<file path="config.mk">
export PLATFORM = ihp-sg13g2
export DESIGN_NAME = logic_unit_n
export DESIGN_NICKNAME = d
export VERILOG_FILES = /design/src/rtl/logic_unit_pkg.sv /design/src/rtl/logic_unit_n_op.sv /design/src/rtl/logic_unit_n.sv
export SDC_FILE = /design/constraint.sdc
export NUM_CORES = 1
export LEC_CHECK = 0
export ABC_CLOCK_PERIOD_IN_PS = 1900
export BUFFER_PORTS_ARGS = -buffer_cell sg13g2_buf_1
export CAP_MARGIN = 15
export CORE_UTILIZATION = 50
export CTS_BUF_LIST = sg13g2_buf_16
export DETAILED_ROUTE_END_ITERATION = 10
export PLACE_DENSITY = 0.76
export SLEW_MARGIN = 20
export SYNTH_ARGS = -nofsm -noshare
export SYNTH_HDL_FRONTEND = slang
export SYNTH_SLANG_ARGS = --single-unit
</file>
<file path="constraint.sdc">
create_clock -name clk -period 1.9 [get_ports clk]
set_input_delay 0.38 -clock clk [delete_from_list [all_inputs] [get_ports clk]]
set_output_delay 0.38 -clock clk [all_outputs]
set_load 0.02 [all_outputs]
</file>
<file path="src/rtl/logic_unit_pkg.sv">
// logic_unit_pkg
//   Shared definitions for the registered bitwise logic unit:
//   operation encoding, op-select width and output-stage state type.
package logic_unit_pkg;

    localparam int OP_W = 3;

    typedef enum logic [OP_W-1:0] {
        OP_AND  = 3'd0,
        OP_OR   = 3'd1,
        OP_XOR  = 3'd2,
        OP_NAND = 3'd3,
        OP_NOR  = 3'd4,
        OP_XNOR = 3'd5,
        OP_NOT  = 3'd6,
        OP_PASS = 3'd7
    } op_e;

    // Output register occupancy: EMPTY <=> out_valid=0, FULL <=> out_valid=1.
    typedef enum logic {
        ST_EMPTY = 1'b0,
        ST_FULL  = 1'b1
    } out_state_e;

endpackage

</file>
<file path="src/rtl/logic_unit_n_op.sv">
// logic_op
//   Purely combinational WIDTH-bit bitwise operator.
//   Ports:
//     op      in  OP_W   operation select (op_e encoding)
//     op_a    in  WIDTH  operand A (already muxed: a or accumulator)
//     op_b    in  WIDTH  operand B
//     result  out WIDTH  op(op_a, op_b)
module logic_op
    import logic_unit_pkg::*;
#(
    parameter int WIDTH = 8
) (
    input  logic [OP_W-1:0]  op,
    input  logic [WIDTH-1:0] op_a,
    input  logic [WIDTH-1:0] op_b,
    output logic [WIDTH-1:0] result
);

    always_comb begin
        // NOTE: every output of a combinational block gets a default first,
        // so no path through the case can leave it unassigned (no latch).
        result = '0;
        case (op_e'(op))
            OP_AND:  result = op_a & op_b;
            OP_OR:   result = op_a | op_b;
            OP_XOR:  result = op_a ^ op_b;
            OP_NAND: result = ~(op_a & op_b);
            OP_NOR:  result = ~(op_a | op_b);
            OP_XNOR: result = ~(op_a ^ op_b);
            OP_NOT:  result = ~op_a;
            OP_PASS: result = op_b;
            default: result = '0;
        endcase
    end

endmodule

</file>
<file path="src/rtl/logic_unit_n.sv">
// logic_unit_n
//   Registered WIDTH-bit eight-operation logic unit with valid/ready
//   handshakes, accumulator chaining, zero/parity flags and a wrapping
//   accepted-transaction counter.
//   Ports:
//     clk, rst_n           clock, asynchronous active-low reset
//     in_valid / in_ready  input handshake (accept = in_valid && in_ready)
//     op, a, b             operation select and operands
//     acc_mode             1: accumulator replaces operand A
//     acc_clr              synchronous accumulator clear
//     out_valid/out_ready  output handshake
//     y, zero, parity      registered result and its flags
//     acc                  accumulator value
//     op_count             accepted-transaction count (wraps)
module logic_unit_n
    import logic_unit_pkg::*;
#(
    parameter int WIDTH   = 8,
    parameter int COUNT_W = 16
) (
    input  logic               clk,
    input  logic               rst_n,
    input  logic               in_valid,
    output logic               in_ready,
    input  logic [OP_W-1:0]    op,
    input  logic [WIDTH-1:0]   a,
    input  logic [WIDTH-1:0]   b,
    input  logic               acc_mode,
    input  logic               acc_clr,
    output logic               out_valid,
    input  logic               out_ready,
    output logic [WIDTH-1:0]   y,
    output logic               zero,
    output logic               parity,
    output logic [WIDTH-1:0]   acc,
    output logic [COUNT_W-1:0] op_count
);

    out_state_e         state_q, state_d;
    logic               accept;
    logic [WIDTH-1:0]   operand_a;
    logic [WIDTH-1:0]   result;
    logic [WIDTH-1:0]   y_q;
    logic               zero_q, parity_q;
    logic [WIDTH-1:0]   acc_q;
    logic [COUNT_W-1:0] count_q;

    // Depends only on the output register state and out_ready, so there is
    // no combinational path from in_valid back to in_ready.
    assign in_ready = (state_q == ST_EMPTY) || out_ready;
    assign accept   = in_valid && in_ready;

    // A clear arriving with an accumulate op makes that op see a zero
    // accumulator, so the clear and the chained op can share one cycle.
    assign operand_a = acc_mode ? (acc_clr ? '0 : acc_q) : a;

    logic_op #(.WIDTH(WIDTH)) u_op (
        .op     (op),
        .op_a   (operand_a),
        .op_b   (b),
        .result (result)
    );

    always_comb begin
        state_d = state_q;
        case (state_q)
            ST_EMPTY: if (accept) state_d = ST_FULL;
            ST_FULL: begin
                if (accept)         state_d = ST_FULL;
                else if (out_ready) state_d = ST_EMPTY;
            end
            default: state_d = ST_EMPTY;
        endcase
    end

    always_ff @(posedge clk or negedge rst_n) begin
        if (!rst_n) begin
            state_q  <= ST_EMPTY;
            y_q      <= '0;
            zero_q   <= 1'b0;
            parity_q <= 1'b0;
            acc_q    <= '0;
            count_q  <= '0;
        end else begin
            // NOTE: sequential state uses non-blocking assignments so every
            // register samples pre-edge values regardless of statement order.
            state_q <= state_d;
            if (accept) begin
                y_q      <= result;
                zero_q   <= (result == '0);
                parity_q <= ^result;
                acc_q    <= result;     // accept write wins over acc_clr
                count_q  <= count_q + COUNT_W'(1);
            end else if (acc_clr) begin
                acc_q <= '0;
            end
        end
    end

    assign out_valid = (state_q == ST_FULL);
    assign y         = y_q;
    assign zero      = zero_q;
    assign parity    = parity_q;
    assign acc       = acc_q;
    assign op_count  = count_q;

endmodule

</file>
## Yosys cells after proc, flatten, opt, wreduce, memory -nomap -nowiden

Index checks and enable logic that the tools add are counted.

- Register bits after elaboration: 35
- Input bits: 25

- Add/subtract/negate cells: 1
- Equality and inequality tests: 7
- Muxes and demuxes: 8
- Bitwise operators: 8
- Reduce and logical (&&, ||, !) cells: 5

Operators with widths:

| kind | number |
|---|---|
| $pmux W8 S8 | 1 |
| $not A8 Y8 | 4 |
| $mux W8 | 3 |
| $add A16 B1 Y16 const B | 1 |
| $eq A3 B3 Y1 const B | 4 |
| $and A8 B8 Y8 | 1 |
| $logic_not A8 Y1 | 1 |
| $or A8 B8 Y8 | 1 |
| $reduce_xor A8 Y1 | 1 |
| $xor A8 B8 Y8 | 1 |
| $eq A3 B2 Y1 const B | 2 |
| $eq A3 B1 Y1 const B | 1 |
| $logic_not A3 Y1 | 1 |
| $mux W1 | 3 |
| $pmux W1 S2 | 1 |
| $logic_and A1 B1 Y1 | 1 |
| $logic_or A1 B1 Y1 | 1 |
| $not A1 Y1 | 1 |

## Logic depth before layout (Yosys ltp)

Gate-level depths: netlist of run 1.

- Depth in word-level cells: 6
- Gate-level depth with buffers: 11
- Gate-level depth less buffers: 9

## Cells and area by module

From an unflattened synthesis of run 1, not the netlist that was laid out.

- Cell total of the unflattened synthesis: 244
- Area, all modules: 3873.7 um2

Modules (own cells, without submodules):

| module | instances | cells each | area an instance (um2) | sequential area each (um2) |
|---|---|---|---|---|
| logic_unit_n | 1 | 149 | 2846.8 | 1714.6 |
| logic_op | 1 | 95 | 1026.9 | 0.0 |

## Worst setup path before layout of run 1

No wires, ideal clock.

- Path type: input to register
- Start: input out_ready
- End: register count_q[15], in the netlist op_count[15]
- Data arrival time: 1647 ps
- Path slack: 128 ps
- Stages: 10
- Cell sequence: nand2b_2 > and2_1 > buf_8 > nand4_1 > nor3_2 > and3_1 > and2_1 > and2_2 > nand4_1 > xnor2_1

- Longest elaborated chain between the ends: 2

RTL lines:

| item | line | RTL |
|---|---|---|
| start: declaration | logic_unit_n.sv:31 | `input logic out_ready,` |
| $logic_or A1 B1 Y1 | logic_unit_n.sv:50 | `assign in_ready = (state_q == ST_EMPTY) \|\| out_ready;` |
| $logic_and A1 B1 Y1 | logic_unit_n.sv:51 | `assign accept = in_valid && in_ready;` |
| end signal: assignment | logic_unit_n.sv:93 | `count_q <= count_q + COUNT_W'(1);` |
| end: declaration | logic_unit_n.sv:46 | `logic [COUNT_W-1:0] count_q;` |

Every way passes these cells.
A chain may end at the register's enable or synchronous reset.

## Worst setup path after layout of run 1

Same ends and word-level chain as after synthesis.

==> results of run 1 <==
-- critical path, cell delays in order --
cell	delay, ns
buf_1	0.05
nand2b_2	0.09
and2_1	0.13
nand4_1	0.23
nor3_2	0.18
and3_1	0.18
and2_1	0.11
and2_2	0.13
nand4_1	0.14
xnor2_1	0.11
-- synth_stat cells, drive strengths merged --
cell type	n	share of area, %
nor2	10	1.9
a21oi	14	3.3
nor2b	12	2.9
nand3	13	3.1
inv	10	1.4
and2	6	1.5
or2	1	0.24
buf	10	3.8
o21ai	20	4.7
xnor2	16	6.0
xor2	6	2.3
nand2	22	4.2
nor4	1	0.28
a221oi	5	1.9
mux2	12	5.9
nand2b	13	3.2
a21o	12	4.0
a22oi	7	2.0
and3	1	0.33
nor3	5	1.4
dfrbpq	35	44
nand4	5	1.4
-- sequential cells by signal, indices dropped and copies added (netlist names) --
register	count
op_count	16
parity	1
y	8
out_valid	1
acc	8
zero	1
-- worst paths after layout --
check,end,slack [ns],startpoint,cells after the start
max,op_count[15],0.21,out_ready,10
min,op_count[15],0.27,op_count[15],1
max reg2reg,op_count[15],0.35,out_valid,9
min reg2reg,op_count[15],0.27,op_count[15],1
max in group asynchronous,parity,1.09,rst_n,2
min in group asynchronous,op_count[0],0.51,rst_n,1
-- placed cells by master (no fill, tap or decap), types with 2 or more instances in the layout --
cell type	count
nand4_1	5
dfrbpq_1	35
mux2_2	5
a22oi_1	7
a21o_1	12
nor2_1	10
a221oi_1	5
nand2_1	21
inv_1	15
buf_16	9
buf_2	2
nand2b_1	12
nor3_1	4
buf_1	83
a21oi_1	14
and2_1	5
nor2b_1	11
mux2_1	7
o21ai_1	20
nand3_1	13
xor2_1	6
xnor2_1	16
-- per-layer routing --
| layer | vias up | track usage, % | wire length [um] |
|---|---|---|---|
| Metal5 | - | 0 | 0 |
| Metal4 | 0 | 0.399 | 218 |
| Metal3 | 35 | 11.7 | 3570 |
| Metal2 | 866 | 18.0 | 3970 |
| Metal1 | 1022 | - | - |
-- report_power, final --
| group | total (mW) | switching, mW | internal [mW] |
|---|---|---|---|
| logic | 0.431 | 0.252 | 0.179 |
| registers | 1.24 | 0.0698 | 1.17 |
| clock network | 0.950 | 0.256 | 0.694 |
-- logic make-up after synthesis --
| group | synth area share, % |
|---|---|
| flip-flops | 44.5 |
| buffers and inverters | 5.18 |
| XOR/XNOR | 8.28 |
| AO/OA/AOI/OAI | 15.8 |
| AND/OR/NAND/NOR | 20.4 |
| multiplexers | 5.88 |
-- through the flow --
step,cell area [um2],worst slack [ns],hold slack (ns)
5_1_grt,4770,0.0985,0.290
3_3_place_gp,4330,0.0878,0.270
6_report,4770,0.211,0.273
4_1_cts,4770,0.223,0.275
2_1_floorplan,3860,0.128,0.320
3_5_place_dp,4330,0.0724,0.269
-- layout make-up --
class                   instances  area, um2  share of cell area [%]
inverters                      10       54.4                    1.14
multi-input cells             181       1940                    40.7
repair buffers                 85        621                    13.0
clock inverters                 5       27.2                   0.571
flip-flops and latches         35       1710                    36.0
clock buffers                   9        408                    8.56
==> impl_metrics.yaml, run 1 <==
outcome:
  status: "finished, final reports clean"
worst_setup_path:
  path_class: "input pin to flip-flop"
  cp-end-kind: "flip-flop"
  required_ns: 1.94
  start_kind: "input pin"
  critPathMaxFanout: 4
  critPathArrivalTime_ns: 1.73
floorplan:
  tap_cells: 0
  die_h_um: 123
  rows: 22
  die_area_um2: 15100
  initial_utilization_pct: 53.1
  core_area_um2: 7260
  die_w_um: 123
  ios: 61
logic_synthesis:
  synth.avg_cell_area_um2: 16.3
  ys_ff_latch: 35
  syn_nets: 261
  ys_seq_area_share_pct: 44.5
  synth_cells: 236
  synth_area_um2: 3860
  synth_cell_types: 30
  ys_warn_count: 1
clock_network:
  cts-hold-fix-buffers: 0
  cts_tree: "built"
  postCtsSetupRepairBufs: 0
  cts_buffers: 9
  clkTransAtPathRegs_ns: 0.02
  cts_root_buf: "buf_16"
  clock-sinks: 35
  htree_levels: 3
  clk_path_buf_depth: 2
  clk_latency_ns: 0.16
  cts_resized: 0
sta:
  slew_viol_final: 0
  setup_viol: 0
  hold_violations: 0
  finalCritPeriodShare_pct: 88.9
  rsz0062_at_grt: "false"
  max_freq_mhz: 592
  tns_ns: 0
  worst_pin_slew_ns: 0.302
  fin_crit_ns: 1.69
  fin_skew_ns: 0.00216
  slew_headroom_pct: 88.0
  drv_fanout: 0
placement:
  numPortBuffers: 60
  gp_congestion: 0.511
  dp_hpwl_um: 6200
  dp.cells: 311
routing:
  drc: 0
  wirelength_um: 7760
  num_vias: 1923
  first_iter_violations: 75
  post_drt_wl_per_cell_um: 23.9
  vias_per_cell: 5.92
  firstDrtPassIters: 4
  final_antenna_net_count: 0
cells_and_area:
  final_core_util_pct: 65.6
  nFillCells: 375
  n_antenna_cell: 0
  syn2layout_area_growth_pct: 23.6
  nets: 347
  drive_gt1_share_pct: 6.46
  stdcell_count: 325
pwr:
  vdd_ir_drop_max_uv: 4000
  p_leak_nw: 185
  finalPower_mw: 2.62
  powerDensity_nw_per_um2: 549
grt:
  grt_max_degree: 9
  antenna_found_initial: 0
  grt_pass1_vias: 2013
  grt_pass1_wl_um: 12500
  grt_overflow: 0
  grt_util_all_layers_pct: 7.31
flow_run:
  drv_cap: 0
min_path:
  hold_class: "flip-flop to flip-flop"
Power figures use the tool's default switching activity.
==> run 2, diff against run 1 <==
--- a/config.mk
+++ b/config.mk
@@ -6,12 +6,10 @@
 export NUM_CORES = 1
 export LEC_CHECK = 0
 export ABC_CLOCK_PERIOD_IN_PS = 1900
-export BUFFER_PORTS_ARGS = -buffer_cell sg13g2_buf_1
+export BUFFER_PORTS_ARGS = -buffer_cell sg13g2_buf_2
 export CAP_MARGIN = 15
-export CORE_UTILIZATION = 50
-export CTS_BUF_LIST = sg13g2_buf_16
+export CORE_UTILIZATION = 25
 export DETAILED_ROUTE_END_ITERATION = 10
-export PLACE_DENSITY = 0.76
 export SLEW_MARGIN = 20
 export SYNTH_ARGS = -nofsm -noshare
 export SYNTH_HDL_FRONTEND = slang
==> run 2 against run 1 <==
Compared with the run above: via count shrank 0.36%; critical path depth grew 1; clock-buffer cell count is the same; flip-flop and latch count is the same; sequential power is essentially flat; clock skew grew 0.0025 ns; wire length grew 9.0%; combinational power grew 8.4%; power shrank 22%; clock power shrank 63%; final area shrank 3.1%; first-iteration DRC count grew 120%; critical path type unchanged; largest cell class unchanged; largest power group unchanged.
==> impl_metrics.yaml, run 2 (synthesis results as in run 1) <==
outcome:
  status: "finished, final reports clean"
grt:
  grt_overflow: 0
  grt_pass1_wl_um: 13400
  grt_max_degree: 9
  antenna_found_initial: 0
  grt_util_all_layers_pct: 4.66
  grt_pass1_vias: 1988
cells_and_area:
  nets: 348
  n_antenna_cell: 0
  multiInputGateArea_um2: 1940
  syn2layout_area_growth_pct: 19.8
  final_cell_mix: "buf_2 (61), dfrbpq_1 (35), buf_1 (24), nand2_1 (21), o21ai_1 (20)"
  drive_gt1_share_pct: 24.8
  largest_register_ffs: 16
  nFillCells: 1034
  final-seq-area_um2: 1710
  layout_commonest_cell: "buf_2"
floorplan:
  initial_utilization_pct: 25.7
  die_area_um2: 25300
  rows: 32
  core_area_um2: 15000
  die_w_um: 159
  die_h_um: 159
  ios: 61
  tap_cells: 0
min_path:
  min-delay-start: "op_count[15]"
  hold_class: "flip-flop to flip-flop"
routing:
  final_antenna_net_count: 0
  first_iter_violations: 162
  post_drt_wl_per_cell_um: 25.9
  firstDrtPassIters: 4
  drc: 0
  wirelength_um: 8460
  num_vias: 1916
  vias_per_cell: 5.88
clock_network:
  postCtsSetupRepairBufs: 0
  htree_levels: 3
  cts-hold-fix-buffers: 0
  clk_latency_ns: 0.22
  cts_root_buf: "buf_4"
  clock-sinks: 35
  cts_resized: 0
  cts_buffers: 9
  cts_tree: "built"
  clkTransAtPathRegs_ns: 0.04
  clk_path_buf_depth: 2
sta:
  fin_crit_ns: 1.59
  drv_fanout: 0
  slew_viol_final: 0
  fin_skew_ns: 0.00463
  slew_headroom_pct: 90.7
  fin_hold_ws_ns: 0.280
  max_freq_mhz: 630
  finalCritPeriodShare_pct: 83.6
  setup_viol: 0
  hold_violations: 0
  tns_ns: 0
  worst_pin_slew_ns: 0.234
  rsz0062_at_grt: "false"
worst_setup_path:
  r2r_start: "out_valid"
  required_ns: 1.99
  critPathArrivalTime_ns: 1.68
  startpoint: "acc_mode"
  critPathMaxFanout: 6
  path_class: "input pin to flip-flop"
  cp-end-kind: "flip-flop"
  start_kind: "input pin"
pwr:
  vdd_ir_drop_max_uv: 4880
  powerDensity_nw_per_um2: 444
  p_leak_nw: 665
placement:
  dp_hpwl_um: 7040
  gp_congestion: 0.511
  numPortBuffers: 60
flow_run:
  drv_cap: 0
==> run 2: cell count changes in the layout (fill, tap and decap cells not counted), sizes merged <==
cell / before / now
buf: 94 / 95
==> run 2: path summary, 6_finish.rpt <==
path                       slack, ns  depth (start not counted)      endpoint
setup / recovery                0.31                         11        parity
hold / removal                  0.28                          1  op_count[15]
setup reg to reg                0.42                          9  op_count[15]
hold reg to reg                 0.28                          1  op_count[15]
max in group asynchronous       0.99                          3     out_valid
min in group asynchronous       0.38                          1  op_count[13]
==> run 2: area by class of cell <==
cell class,count,area share (%)
Clock buffer,9,2.83
Clock inverter,5,0.589
Inverter,10,1.18
Multi-Input combinational cell,181,42.0
Sequential cell,35,37.1
Timing Repair Buffer,86,16.3
==> run 2: through the flow <==
| stage | setup slack (ns) | utilization [%] | area (um2) | power (mW) | cells |
|---|---|---|---|---|---|
| floorplan | 0.128 | - | 3860 | 1.51 | 236 |
| global placement | 0.0749 | 29.8 | 4460 | 1.71 | 312 |
| detailed placement | 0.0739 | 29.8 | 4460 | 1.72 | 312 |
| CTS | 0.303 | 30.8 | 4620 | 2.08 | 326 |
| global route | 0.156 | 30.8 | 4620 | 2.16 | 326 |
| finish | 0.312 | 30.8 | 4620 | 2.05 | 326 |
==> run 2: metal layers <==
metal | vias up | global-route usage (%) | wire length (um)
Metal2 | 852 | 11.9 | 4470
Metal3 | 38 | 7.25 | 3860
Metal4 | 0 | 0 | 133
Metal1 | 1026 | - | -
Metal5 | - | 0 | 0
==> run 2: worst max-delay path, stage by stage <==
cell and delay, ns:
buf_2 0.07, buf_1 0.15, inv_1 0.08, a22oi_1 0.19
nand2b_1 0.12, nand3_1 0.11, a21oi_1 0.14, a22oi_1 0.12
xnor2_1 0.13, xnor2_1 0.11, o21ai_1 0.08
==> run 2: power by group <==
group          internal [mW]  switching [mW]  total [mW]
Combinational          0.211           0.256       0.467
Clock                  0.181           0.173       0.355
Sequential              1.16          0.0677        1.23
Total                   1.55           0.497        2.05
==> run 3, diff against run 2 <==
--- a/config.mk
+++ b/config.mk
@@ -5,7 +5,7 @@
 export SDC_FILE = /design/constraint.sdc
 export NUM_CORES = 1
 export LEC_CHECK = 0
-export ABC_CLOCK_PERIOD_IN_PS = 1900
+export ABC_CLOCK_PERIOD_IN_PS = 1300
 export BUFFER_PORTS_ARGS = -buffer_cell sg13g2_buf_2
 export CAP_MARGIN = 15
 export CORE_UTILIZATION = 25
==> constraint.sdc (replaced) <==
create_clock -name clk -period 1.3 [get_ports clk]
set_input_delay 0.26 -clock clk [delete_from_list [all_inputs] [get_ports clk]]
set_output_delay 0.26 -clock clk [all_outputs]
set_load 0.02 [all_outputs]
==> run 3 against run 2 <==
Compared with the run above: the flow now finishes with violations (negative setup slack); critical endpoint unchanged; final area rose by 12%; register-to-register slack worse by 0.50 ns; via count increased by 11%; first-iteration DRC count is 28% lower.
==> impl_metrics.yaml, run 3 (synthesis results as in run 1) <==
pwr:
  swShare_pct: 24.6
  clkPwrFrac_pct: 16.7
  vdd_ir_drop_max_uv: 4220
  powerDensity_nw_per_um2: 596
  p_sw_mw: 0.760
  combPwrFrac_pct: 26.2
  seqPwrFrac_pct: 57.1
  internal_power_mw: 2.33
  finalPower_mw: 3.09
  p_leak_nw: 640
routing:
  num_vias: 2130
  final_antenna_net_count: 0
  vias_per_cell: 5.58
  wl_metal3_um: 3970
  wirelength_um: 9410
  route.layer.metal2.wl_um: 5320
  firstDrtPassIters: 4
  metal4_length_um: 125
  post_drt_wl_per_cell_um: 24.6
  first_iter_violations: 116
  drc: 0
worst_setup_path:
  cp_cell_sequence: "buf_16 > nor2b_2 > a21o_1 > buf_2 > a21oi_2 > a221oi_1 > xor2_1 > xnor2_1 > xnor2_1 > xnor2_1 > o21ai_1"
  required_ns: 1.39
  cp-end-kind: "flip-flop"
  critPathArrivalTime_ns: 1.53
  critical_path.max_stage_delay_ns: 0.18
  r2r_start: "acc[3]"
  regToRegSetupSlack_ns: -0.08
  rr_worst_depth: 9
  start_kind: "input pin"
  path_class: "input pin to flip-flop"
  worstReg2RegEnd: "parity"
  slowest_stage: "a21o_1"
  cp_common_cell: "xnor2_1"
  critPathMaxFanout: 5
floorplan:
  tap_cells: 0
  core_area_um2: 15000
  ios: 61
  die_area_um2: 25300
  die_h_um: 159
  rows: 32
  initial_utilization_pct: 25.7
  die_w_um: 159
cells_and_area:
  layout_commonest_cell: "buf_2"
  multiInputGateArea_um2: 1990
  syn2layout_area_growth_pct: 34.6
  n_antenna_cell: 0
  final_core_util_pct: 34.7
  nFillCells: 986
  final_area_um2: 5190
  nets: 404
  largest_register_ffs: 16
  final-seq-area_um2: 1720
  final_cell_mix: "buf_2 (71), buf_1 (65), dfrbpq_1 (34), o21ai_1 (20), nand2_1 (19)"
  drive_gt1_share_pct: 28.0
sta:
  slew_headroom_pct: 90.0
  rsz0062_at_grt: "true"
  setup_viol: 3
  worst_pin_slew_ns: 0.251
  fin_hold_ws_ns: 0.279
  hold_violations: 0
  fin_crit_ns: 1.43
  max_freq_mhz: 699
  fin_skew_ns: 0.00283
  finalCritPeriodShare_pct: 110
  slew_viol_final: 0
  drv_fanout: 0
  final.setup.worst_slack_ns: -0.131
grt:
  grt_pass1_vias: 2244
  grt_pass1_wl_um: 14800
  grt_max_degree: 9
  grt_util_all_layers_pct: 5.09
  grt_overflow: 0
  antenna_found_initial: 0
placement:
  dp_hpwl_um: 7710
  dpl_cell_area_um2: 4840
  numPortBuffers: 60
  gp_congestion: 0.503
clock_network:
  clock-sinks: 35
  clkTransAtPathRegs_ns: 0.04
  clk_latency_ns: 0.22
  cts_buffers: 9
  clk_path_buf_depth: 2
  cts_root_buf: "buf_4"
  htree_levels: 3
  cts_tree: "built"
outcome:
  status: "finished, violations left"
  failed_checks: "negative setup slack"
min_path:
  hold_class: "input pin to asynchronous set/reset pin"
flow_run:
  drv_cap: 0
[run 3: critical path, delay by kind of cell]
| kind | cells | cell delay, ns |
|---|---|---|
| XOR/XNOR | 4 | 0.49 |
| buffers and inverters | 2 | 0.15 |
| AO/OA/AOI/OAI | 4 | 0.46 |
| AND/OR/NAND/NOR | 1 | 0.15 |
[run 3: timing repair]
item | CTS | global route
endpoints found under the hold margin | 0 | 0
setup buffers | 9 | 7
hold buffers | 0 | 0
endpoints found under the setup margin | 5 | 18
pin swaps | 10 | 11
resized for setup | 15 | 7
[run 3: layout make-up]
cell class                      count  share of cell area [%]
Clock buffer                        9                    2.52
Clock inverter                      5                   0.524
Inverter                           10                    1.05
Multi-Input combinational cell    181                    38.4
Sequential cell                    35                    33.1
Timing Repair Buffer              142                    24.5
[run 3: worst max-delay path by stage]
stage | from | endpoint | slack (ns) | depth (start not counted)
6_report | acc_mode | parity | -0.13 | 11
5_1_grt | acc_mode | parity | -0.21 | 11
4_1_cts | acc_mode | parity | -0.09 | 11
3_5_place_dp | acc_mode | parity | -0.35 | 11
3_3_place_gp | acc_clr | parity | -0.30 | 10
2_1_floorplan | out_ready | op_count[15] | -0.32 | 10
[run 3: stage by stage]
stage / cells / setup slack (ns) / setup TNS (ns)
after floorplan: 236 / -0.319 / -1.35
after global placement: 357 / -0.301 / -2.42
after detailed placement: 357 / -0.349 / -3.12
after CTS: 380 / -0.0881 / -0.250
after global routing: 382 / -0.212 / -0.992
final: 382 / -0.131 / -0.170
[run 3: power by group through the flow]
stage / clock, mW / sequential, mW / combinational (mW)
finish: 0.516 / 1.77 / 0.812
global route: 0.564 / 1.78 / 0.894
floorplan: 0 / 1.90 / 0.317
detailed placement: 0 / 1.78 / 0.795
CTS: 0.527 / 1.77 / 0.815
global placement: 0 / 1.78 / 0.778
[run 3: metal layers]
metal   vias to the layer above  share of wire (%)  GRT usage, %
Metal5                        -                  0             0
Metal4                        0                1.3             0
Metal2                      950                 57          13.4
Metal3                       40                 42          7.61
Metal1                     1140                  -             -
